File: src/rtl/maze_pkg.sv
// Shared maze definitions: default geometry, built-in map contents and the loader state enum.
package maze_pkg;

    localparam int MAZE_WIDTH    = 8;
    localparam int MAZE_HEIGHT   = 8;
    localparam int MAZE_NUM_MAPS = 2;

    // Row 0 sits in the top byte; within a row bit 7 is column 0 and 1 means open.
    localparam logic [63:0] MAP0_ROWS = 64'hFF81_BDA5_A5BD_81FF;
    localparam logic [63:0] MAP1_ROWS = 64'h0FFC_27EA_8E92_B6E4;

    typedef enum logic [1:0] {
        IDLE,
        LOAD,
        DONE
    } state_t;

    function automatic logic [7:0] map_src_row(input int map_idx, input int row_idx);
        logic [63:0] rows;
        case (map_idx)
            0:       rows = MAP0_ROWS;
            1:       rows = MAP1_ROWS;
            default: rows = '0;
        endcase
        if (row_idx < 0 || row_idx > 7) begin
            return 8'h00;
        end
        rows = rows >> (8 * (7 - row_idx));
        return rows[7:0];
    endfunction

endpackage

File: src/rtl/maze_map_store_if.sv
// Request/response bundle between the maze store and its clients.
// The cell edit signals exist only when MAZE_EDIT_EN is defined.
interface maze_map_store_if
    import maze_pkg::*;
#(
    parameter int WIDTH    = MAZE_WIDTH,
    parameter int HEIGHT   = MAZE_HEIGHT,
    parameter int NUM_MAPS = MAZE_NUM_MAPS
);
    localparam int MW = (NUM_MAPS > 1) ? $clog2(NUM_MAPS) : 1;
    localparam int XW = $clog2(WIDTH);
    localparam int YW = $clog2(HEIGHT);

    logic          load_req;
    logic [MW-1:0] load_sel;
    logic          load_err;
    logic          busy;

    logic          q_valid;
    logic [XW-1:0] q_x;
    logic [YW-1:0] q_y;
    logic          r_valid;
    logic          r_open;
    logic          r_oob;

    logic             row_req;
    logic [YW-1:0]    row_y;
    logic             row_valid;
    logic [WIDTH-1:0] row_data;

`ifdef MAZE_EDIT_EN
    logic          e_valid;
    logic [XW-1:0] e_x;
    logic [YW-1:0] e_y;
    logic          e_open;
`endif

    modport master (
`ifdef MAZE_EDIT_EN
        output e_valid, e_x, e_y, e_open,
`endif
        output load_req, load_sel, q_valid, q_x, q_y, row_req, row_y,
        input  load_err, busy, r_valid, r_open, r_oob, row_valid, row_data
    );

    modport slave (
`ifdef MAZE_EDIT_EN
        input  e_valid, e_x, e_y, e_open,
`endif
        input  load_req, load_sel, q_valid, q_x, q_y, row_req, row_y,
        output load_err, busy, r_valid, r_open, r_oob, row_valid, row_data
    );

endinterface

File: src/rtl/maze_map_rom.sv
// Registered map ROM: one WIDTH-bit row per read, one cycle after en is sampled high.
module maze_map_rom
    import maze_pkg::*;
#(
    parameter int WIDTH = MAZE_WIDTH,
    parameter int MW    = 1,
    parameter int YW    = 3
) (
    input  logic             clk,
    input  logic             en,
    input  logic [MW-1:0]    map_sel,
    input  logic [YW-1:0]    addr,
    output logic [WIDTH-1:0] data
);

    // Stored maps are 8 columns wide; narrower mazes keep the leftmost columns, wider ones pad closed.
    function automatic logic [WIDTH-1:0] fit_row(input logic [7:0] src);
        logic [WIDTH-1:0] r;
        r = '0;
        for (int x = 0; x < WIDTH; x++) begin
            if (x < 8) begin
                r[WIDTH-1-x] = src[3'(7 - x)];
            end
        end
        return r;
    endfunction

    always_ff @(posedge clk) begin
        if (en) begin
            data <= fit_row(map_src_row(int'(map_sel), int'(addr)));
        end
    end

endmodule

File: src/rtl/maze_map_store.sv
// Active maze storage: loads maps row by row from ROM and answers cell and row reads.
// Define MAZE_EDIT_EN to add the single-cell edit port.
module maze_map_store
    import maze_pkg::*;
#(
    parameter int WIDTH    = MAZE_WIDTH,
    parameter int HEIGHT   = MAZE_HEIGHT,
    parameter int NUM_MAPS = MAZE_NUM_MAPS
) (
    input logic             clk,
    input logic             rst,
    maze_map_store_if.slave bus
);
    localparam int MW = (NUM_MAPS > 1) ? $clog2(NUM_MAPS) : 1;
    localparam int XW = $clog2(WIDTH);
    localparam int YW = $clog2(HEIGHT);

    state_t           state;
    state_t           next_state;
    logic [YW-1:0]    row_cnt;
    logic [YW-1:0]    wr_row;
    logic [MW-1:0]    map_q;
    logic             wr_pend;
    logic             busy;
    logic             rom_en;
    logic             load_bad;
    logic             load_ok;
    logic             q_ok;
    logic             q_oob;
    logic             q_bit;
    logic             row_ok;
    logic             row_in;
    logic [WIDTH-1:0] q_row;
    logic [WIDTH-1:0] rom_data;
    logic [WIDTH-1:0] cells [HEIGHT];

    assign load_bad = int'(bus.load_sel) >= NUM_MAPS;
    assign load_ok  = (state == IDLE) && bus.load_req && !load_bad;
    assign bus.busy = busy;

    maze_map_rom #(
        .WIDTH (WIDTH),
        .MW    (MW),
        .YW    (YW)
    ) u_rom (
        .clk     (clk),
        .en      (rom_en),
        .map_sel (map_q),
        .addr    (row_cnt),
        .data    (rom_data)
    );

    always_ff @(posedge clk) begin
        if (rst) begin
            state <= LOAD;
        end else begin
            state <= next_state;
        end
    end

    always_comb begin
        next_state = state;
        case (state)
            IDLE:    if (load_ok) next_state = LOAD;
            LOAD:    if (row_cnt == YW'(HEIGHT - 1)) next_state = DONE;
            DONE:    next_state = IDLE;
            default: next_state = IDLE;
        endcase
    end

    always_comb begin
        busy   = (state != IDLE);
        rom_en = (state == LOAD);
    end

    // ROM output lags its address by a cycle, so the write row trails row_cnt by one.
    always_ff @(posedge clk) begin
        if (rst) begin
            row_cnt      <= '0;
            map_q        <= '0;
            wr_pend      <= 1'b0;
            wr_row       <= '0;
            bus.load_err <= 1'b0;
        end else begin
            wr_pend      <= rom_en;
            wr_row       <= row_cnt;
            bus.load_err <= (state == IDLE) && bus.load_req && load_bad;
            if (load_ok) begin
                map_q   <= bus.load_sel;
                row_cnt <= '0;
            end else if (rom_en) begin
                row_cnt <= row_cnt + 1'b1;
            end
        end
    end

`ifdef MAZE_EDIT_EN
    logic e_ok;
    assign e_ok = bus.e_valid && !busy && (int'(bus.e_x) < WIDTH) && (int'(bus.e_y) < HEIGHT);
`endif

    always_ff @(posedge clk) begin
        if (rst) begin
            for (int y = 0; y < HEIGHT; y++) begin
                cells[y] <= '0;
            end
        end else if (wr_pend) begin
            cells[wr_row] <= rom_data;
`ifdef MAZE_EDIT_EN
        end else if (e_ok) begin
            cells[bus.e_y][XW'(WIDTH - 1) - bus.e_x] <= bus.e_open;
`endif
        end
    end

    always_comb begin
        q_ok   = bus.q_valid && !busy;
        q_oob  = (int'(bus.q_x) >= WIDTH) || (int'(bus.q_y) >= HEIGHT);
        q_row  = cells[bus.q_y];
        q_bit  = q_row[XW'(WIDTH - 1) - bus.q_x];
        row_ok = bus.row_req && !busy;
        row_in = int'(bus.row_y) < HEIGHT;
    end

    // Response fields are zeroed whenever their strobe is low.
    always_ff @(posedge clk) begin
        if (rst) begin
            bus.r_valid   <= 1'b0;
            bus.r_open    <= 1'b0;
            bus.r_oob     <= 1'b0;
            bus.row_valid <= 1'b0;
            bus.row_data  <= '0;
        end else begin
            bus.r_valid   <= q_ok;
            bus.r_open    <= q_ok && !q_oob && q_bit;
            bus.r_oob     <= q_ok && q_oob;
            bus.row_valid <= row_ok;
            bus.row_data  <= (row_ok && row_in) ? cells[bus.row_y] : '0;
        end
    end

endmodule
File: src/flat_wrapper.sv
// flat-port wrapper written by rule: the top's interface ports become plain ports
module maze_map_store_flat import maze_pkg::*;
#(
    parameter int WIDTH    = MAZE_WIDTH,
    parameter int HEIGHT   = MAZE_HEIGHT,
    parameter int NUM_MAPS = MAZE_NUM_MAPS
)
  (clk, rst, bus_load_req, bus_load_sel, bus_q_valid, bus_q_x, bus_q_y, bus_row_req, bus_row_y, bus_load_err, bus_busy, bus_r_valid, bus_r_open, bus_r_oob, bus_row_valid, bus_row_data);
  maze_map_store_if #(.WIDTH(WIDTH), .HEIGHT(HEIGHT), .NUM_MAPS(NUM_MAPS)) bus_i ();
  input logic clk;
  input logic rst;
  input wire logic [$bits(bus_i.load_req)-1:0] bus_load_req;
  input wire logic [$bits(bus_i.load_sel)-1:0] bus_load_sel;
  input wire logic [$bits(bus_i.q_valid)-1:0] bus_q_valid;
  input wire logic [$bits(bus_i.q_x)-1:0] bus_q_x;
  input wire logic [$bits(bus_i.q_y)-1:0] bus_q_y;
  input wire logic [$bits(bus_i.row_req)-1:0] bus_row_req;
  input wire logic [$bits(bus_i.row_y)-1:0] bus_row_y;
  output wire logic [$bits(bus_i.load_err)-1:0] bus_load_err;
  output wire logic [$bits(bus_i.busy)-1:0] bus_busy;
  output wire logic [$bits(bus_i.r_valid)-1:0] bus_r_valid;
  output wire logic [$bits(bus_i.r_open)-1:0] bus_r_open;
  output wire logic [$bits(bus_i.r_oob)-1:0] bus_r_oob;
  output wire logic [$bits(bus_i.row_valid)-1:0] bus_row_valid;
  output wire logic [$bits(bus_i.row_data)-1:0] bus_row_data;
  assign bus_i.load_req = bus_load_req;
  assign bus_i.load_sel = bus_load_sel;
  assign bus_i.q_valid = bus_q_valid;
  assign bus_i.q_x = bus_q_x;
  assign bus_i.q_y = bus_q_y;
  assign bus_i.row_req = bus_row_req;
  assign bus_i.row_y = bus_row_y;
  assign bus_load_err = bus_i.load_err;
  assign bus_busy = bus_i.busy;
  assign bus_r_valid = bus_i.r_valid;
  assign bus_r_open = bus_i.r_open;
  assign bus_r_oob = bus_i.r_oob;
  assign bus_row_valid = bus_i.row_valid;
  assign bus_row_data = bus_i.row_data;
  maze_map_store #(.WIDTH(WIDTH), .HEIGHT(HEIGHT), .NUM_MAPS(NUM_MAPS)) u_core (.clk(clk), .rst(rst), .bus(bus_i));
endmodule
File: config.mk
export PLATFORM = asap7
export DESIGN_NAME = maze_map_store_flat
export DESIGN_NICKNAME = d
export VERILOG_FILES = /design/src/rtl/maze_pkg.sv /design/src/rtl/maze_map_store_if.sv /design/src/rtl/maze_map_rom.sv /design/src/rtl/maze_map_store.sv /design/src/flat_wrapper.sv
export SDC_FILE = /design/constraint.sdc
export NUM_CORES = 1
export LEC_CHECK = 0
export BUFFER_PORTS_ARGS = -buffer_cell BUFx2_ASAP7_75t_R
export CAP_MARGIN = 20
export CORE_ASPECT_RATIO = 1.5
export CORE_MARGIN = 1.2
export CORE_UTILIZATION = 50
export CORNER = TC
export DETAILED_ROUTE_END_ITERATION = 8
export GPL_TIMING_DRIVEN = 0
export PLACE_DENSITY = 0.71
export SLEW_MARGIN = 10
export SYNTH_ARGS = -nofsm -noshare
export SYNTH_HDL_FRONTEND = slang
export SYNTH_SLANG_ARGS = --single-unit
File: constraint.sdc
# times in ps, capacitances in fF
create_clock -name clk -period 470 [get_ports clk]
set_input_delay 70.5 -clock clk [delete_from_list [all_inputs] [get_ports clk]]
set_output_delay 70.5 -clock clk [all_outputs]
set_load 3 [all_outputs]
### Word level (Yosys, flattened, before mapping)

Memories as Yosys holds them, arrays and structs flattened. A register that Yosys moved wholly into a read port is not among the register bits.
Index checks and enable logic that the tools add are counted.

* add/subtract/negate cells: 3
* $lt $le $gt $ge: 1
* equal/unequal tests: 4
* shift operators: 1
* multiplexer cells: 15
* bitwise gates (word level): 2
* reductions and logical operators: 11

Operators by type and width (count)
* 64-bit one-hot mux with 2 select lines: 1
* 64-bit two-way mux: 1
* 64-bit by 32-bit right shift with 4-bit output: 1
* 1-bit two-way mux: 7
* 1-bit logical AND: 4
* 3-bit by 4-bit less-than comparator with 1-bit output, second input constant: 1
* 2-bit two-way mux: 2
* 4-bit two-way mux: 1
* 2-bit != test, second input constant: 2
* 2-bit one-hot mux with 2 select lines: 1
* 2-bit OR reduction: 2
* 4-bit OR reduction: 1
* 3-bit by 3-bit subtractor with 4-bit output, first input constant: 1
* 3-bit by 1-bit adder with 3-bit output, second input constant: 1
* 1-bit binary-select mux with 3-bit select: 1
* 3-bit equality test, second input constant: 1
* 3-bit two-way mux: 1
* 3-bit subtractor, first input constant: 1
* 2-bit by 1-bit equality test with 1-bit output, second input constant: 1
* 2-bit logical NOT: 1
* 1-bit NOT: 2
* 2-bit AND reduction: 1
* 2-bit nonzero test: 1
* 1-bit logical NOT: 1

* register bits: 25
* RAM bits: 32
* input port bits: 15
* output and inout bits: 14
* word-level logic and storage cells: 48
* memories kept: 1

Memories
* u_core.cells: words 8, width 4, rd ports 2, clocked after memory_dff 1, wr ports 8, line maze_map_store.sv:35 `logic [WIDTH-1:0] cells [HEIGHT];`

### Longest topological paths before layout

* depth in word-level cells: 5
* depth in mapped cells: 6
* gate-level depth less buffers: 5

### Cells and area by module

Synthesis repeated with hierarchy kept, for this count alone.

* cells, all modules: 596
* area total of the unflattened synthesis: 69.649 µm²

Modules (own cells, without submodules)
* maze_map_store: instances 1, cells each 556, area an instance 65.129 µm², seq. area each 24.786 µm²
* maze_map_rom: instances 1, cells each 40, area an instance 4.520 µm², seq. area each 1.166 µm²

### Worst setup path before layout

No wires, ideal clock.

* path type: input port to flip-flop
* start point: in bus_row_y[1]
* end point: reg u_core.bus.row_data[1] (netlist name)
* library setup time: 6.8 ps
* arrival: 230.9 ps
* required time: 463.2 ps
* path slack: 232.4 ps
* cell stages on the path: 6
* buffers on the path: 2
* cells stage by stage: BUFx2 > BUFx3 > NAND2x1 > OA211x2 > OR3x1 > OA211x2

RTL lines
* start, declared: line flat_wrapper.sv:18 `input wire logic [$bits(bus_i.row_y)-1:0] bus_row_y;`

### Final worst setup path

* start point: reg u_core.state[1]
* end point: out bus_busy

* cells in the longest elaborated chain, start to end: 1

Ends and longest elaborated chain
* start, declared: line maze_map_store.sv:18 `state_t state;`
* start signal, assigned: line maze_map_store.sv:57 `state <= next_state;`
* 2-bit nonzero test: line maze_map_store.sv:72 `busy = (state != IDLE);`
* end, declared: line flat_wrapper.sv:20 `output wire logic [$bits(bus_i.busy)-1:0] bus_busy;`

No other way between the ends.

==> impl_metrics.json <==
{
  "outcome": "complete, no violations",
  "hold_path.class": "in -> reg",
  "drv_cap": 0,
  "cp_max_fo": 8,
  "viasPerCell": 6.50,
  "initial_core_util": 0.513,
  "setup_viol": 0,
  "cts_tree": "done",
  "path_common_cell": "BUFx2",
  "htree_levels": 2,
  "path_cells": "BUFx2 -> NAND2x1 -> BUFx2",
  "core-area_um2": 81.9,
  "cts_setup_buffers": 0,
  "max_freq_mhz": 3930,
  "clockRootBuffer": "BUFx4",
  "skew_ps": 3.60,
  "crit_buf_inv": 2,
  "grt_use_total": 0.0771,
  "drtPass1Iterations": 4,
  "utilization": 0.573,
  "relSlewSlack": 0.796,
  "boundaryPins": 29,
  "end_kind": "output port",
  "port_buffers": 21,
  "routed_wl_um": 833,
  "vias": 3036,
  "drive_gt1_frac": 0.296,
  "critPathRequiredTime_ps": 400,
  "ys.flop_type": "DFFHQNx1",
  "pwr_density_cell_nw_per_um2": 5550,
  "cts.sinks": 53,
  "drc": 0,
  "startpoint_type": "flop",
  "cts.repair.resized": 0,
  "final_net_count": 401,
  "cp_slowest_cell": "DFFHQNx1",
  "worst_path_dominant_cell_family": "buffers and inverters",
  "hpwl_um": 667,
  "min_period_ps": 254,
  "synthDistinctLibCells": 21,
  "rsz0062_at_grt": "no",
  "clk_pin_slew_ps": 28,
  "whs_ps": 32.8,
  "maxSlewViolCount": 0,
  "place_area_um2": 46.2,
  "final_area_um2": 46.9,
  "drtAntennaViolNets": 0,
  "cts_buffers": 5,
  "drtIter0Drc": 74,
  "avgSynthCellArea_um2": 0.119,
  "grt_max_degree": 15,
  "ys_warn_count": 1,
  "gp_congestion": 0.645,
  "wire_per_inst_um": 1.78,
  "yosysSeqAreaShare": 0.368,
  "grt_pass1_wl_mm": 1.31,
  "max-vdd-ir-drop_uv": 1850,
  "p_leak_nw": 42.3,
  "crit_path_max_incr_delay_ps": 51,
  "die_h_um": 13.6,
  "multi_input_area_um2": 22.2,
  "grt_pass1_vias": 2792,
  "cp.arrival_ps": 184,
  "synth_area_um2": 42.0,
  "regArea_um2": 15.5,
  "fin_tns_setup_ps": 0,
  "rows": 41,
  "synth-seq-cells": 53,
  "num_antenna_cells": 0,
  "grt_overflow": 0,
  "die-area_um2": 135,
  "fin_crit_sh": 0.541,
  "hold_buffers": 0,
  "insertion_delay_ps": 58,
  "die_width_um": 9.89,
  "synth-async-reset-ratio": 0,
  "final_hold_viol_count": 0,
  "fillers": 473,
  "worst_slew_pin_slew_ps": 65.3,
  "synthCells": 353,
  "syn_to_final_growth_pct": 11.6,
  "cts_buffer_depth": 2,
  "critical_path_class": "reg -> out",
  "post-place-ws_ps": 194,
  "fin_ws_ps": 216
}
final timing paths:
kind / slack [ps] / to / cells past startpoint / start
hold / removal: 33 / u_core.bus.r_valid / 2 / bus_q_valid
setup reg to reg: 234 / u_core.u_rom.data[2] / 6 / u_core.state[0]
hold reg to reg: 62 / u_core.cells[4][2] / 2 / u_core.cells[4][2]
setup / recovery: 216 / bus_busy / 3 / u_core.state[1]
flip-flops by register name, indices dropped and copies added, names as in the netlist:
name	count
u_core.cells	32
u_core.bus.row_data	4
u_core.u_rom.data	4
u_core.row_cnt	3
u_core.wr_row	3
u_core.state	2
u_core.bus.r_open	1
u_core.bus.r_valid	1
u_core.bus.row_valid	1
u_core.map_q	1
u_core.wr_pend	1
worst register-to-register path: cells and delay by family, from the launching register on:
kind / cells / stage delay, ps
AOI/OAI and AO/OA: 2 / 62
DFF: 1 / 73
buffers and inverters: 3 / 81
and+or+nand+nor: 1 / 19
cells by family (layout without fill, tap and decap cells):
family / count (synthesis) / after routing / synth area share
flops: 53 / 53 / 0.368
other cells: 1 / 6 / 0.00104
buf+inv: 75 / 102 / 0.103
xor+xnor: 4 / 4 / 0.0153
compound gates: 96 / 96 / 0.254
simple gates: 124 / 124 / 0.259
cells in the final DEF, fill, tap and decap left out:
cell type and n:
OR3x1 54, DFFHQNx1 53, BUFx2 47, INVx1 46, OA211x2 36, NAND2x1 35, OAI21x1 32, AO21x1 17
NOR2x1 14, AND3x1 10, OA21x2 9, AND2x2 6, TIELOx1 6, BUFx4 5, XNOR2x2 4, BUFx3 2
AND4x1 2, OR2x2 2, AO221x1 1, BUFx12f 1, OR4x1 1, AO222x2 1, BUFx10 1
cell type report:
cell class / instances / area share
Inverter: 46 / 0.0429
Multi-Input combinational cell: 224 / 0.473
Tap cell: 82 / 0.0510
Clock buffer: 6 / 0.0152
Tie cell: 6 / 0.00560
Sequential cell: 53 / 0.330
Timing Repair Buffer: 21 / 0.0326
Buffer: 29 / 0.0498
per-stage QoR:
| step | total power [mW] | std cells |
|---|---|---|
| finish | 0.260 | 467 |
| global route | 0.267 | 467 |
| CTS | 0.261 | 467 |
| detailed placement | 0.198 | 461 |
| global placement | 0.198 | 461 |
| floorplan | 0.189 | 358 |
power breakdown:
| part | switching [mW] | internal, mW |
|---|---|---|
| clock network | 0.0394 | 0.0284 |
| registers | 0.00284 | 0.140 |
| logic | 0.0282 | 0.0219 |
per-layer routing:
| layer | vias up | global-route usage | routed length [um] |
|---|---|---|---|
| M7 | - | 0 | 0 |
| M3 | 117 | 0.187 | 466 |
| M2 | 1650 | 0.139 | 300 |
| M6 | 0 | 0 | 0 |
| M5 | 0 | 0.0256 | 26 |
| M4 | 22 | 0.0176 | 39 |
| M1 | 1247 | - | - |
synthesized netlist by cell type, types with 2 or more instances:
master | n | share of area
AND2x2 | 6 | 0.012
AND3x1 | 10 | 0.021
AND4x1 | 2 | 0.0049
AO21x1 | 17 | 0.035
BUFx2 | 26 | 0.045
BUFx3 | 2 | 0.0042
DFFHQNx1 | 53 | 0.37
INVx1 | 46 | 0.048
NAND2x1 | 35 | 0.073
NOR2x1 | 14 | 0.029
OA211x2 | 36 | 0.10
OA21x2 | 9 | 0.022
OAI21x1 | 32 | 0.089
OR2x2 | 2 | 0.0042
OR3x1 | 54 | 0.11
XNOR2x2 | 4 | 0.015
Power figures use the tool's default switching activity.
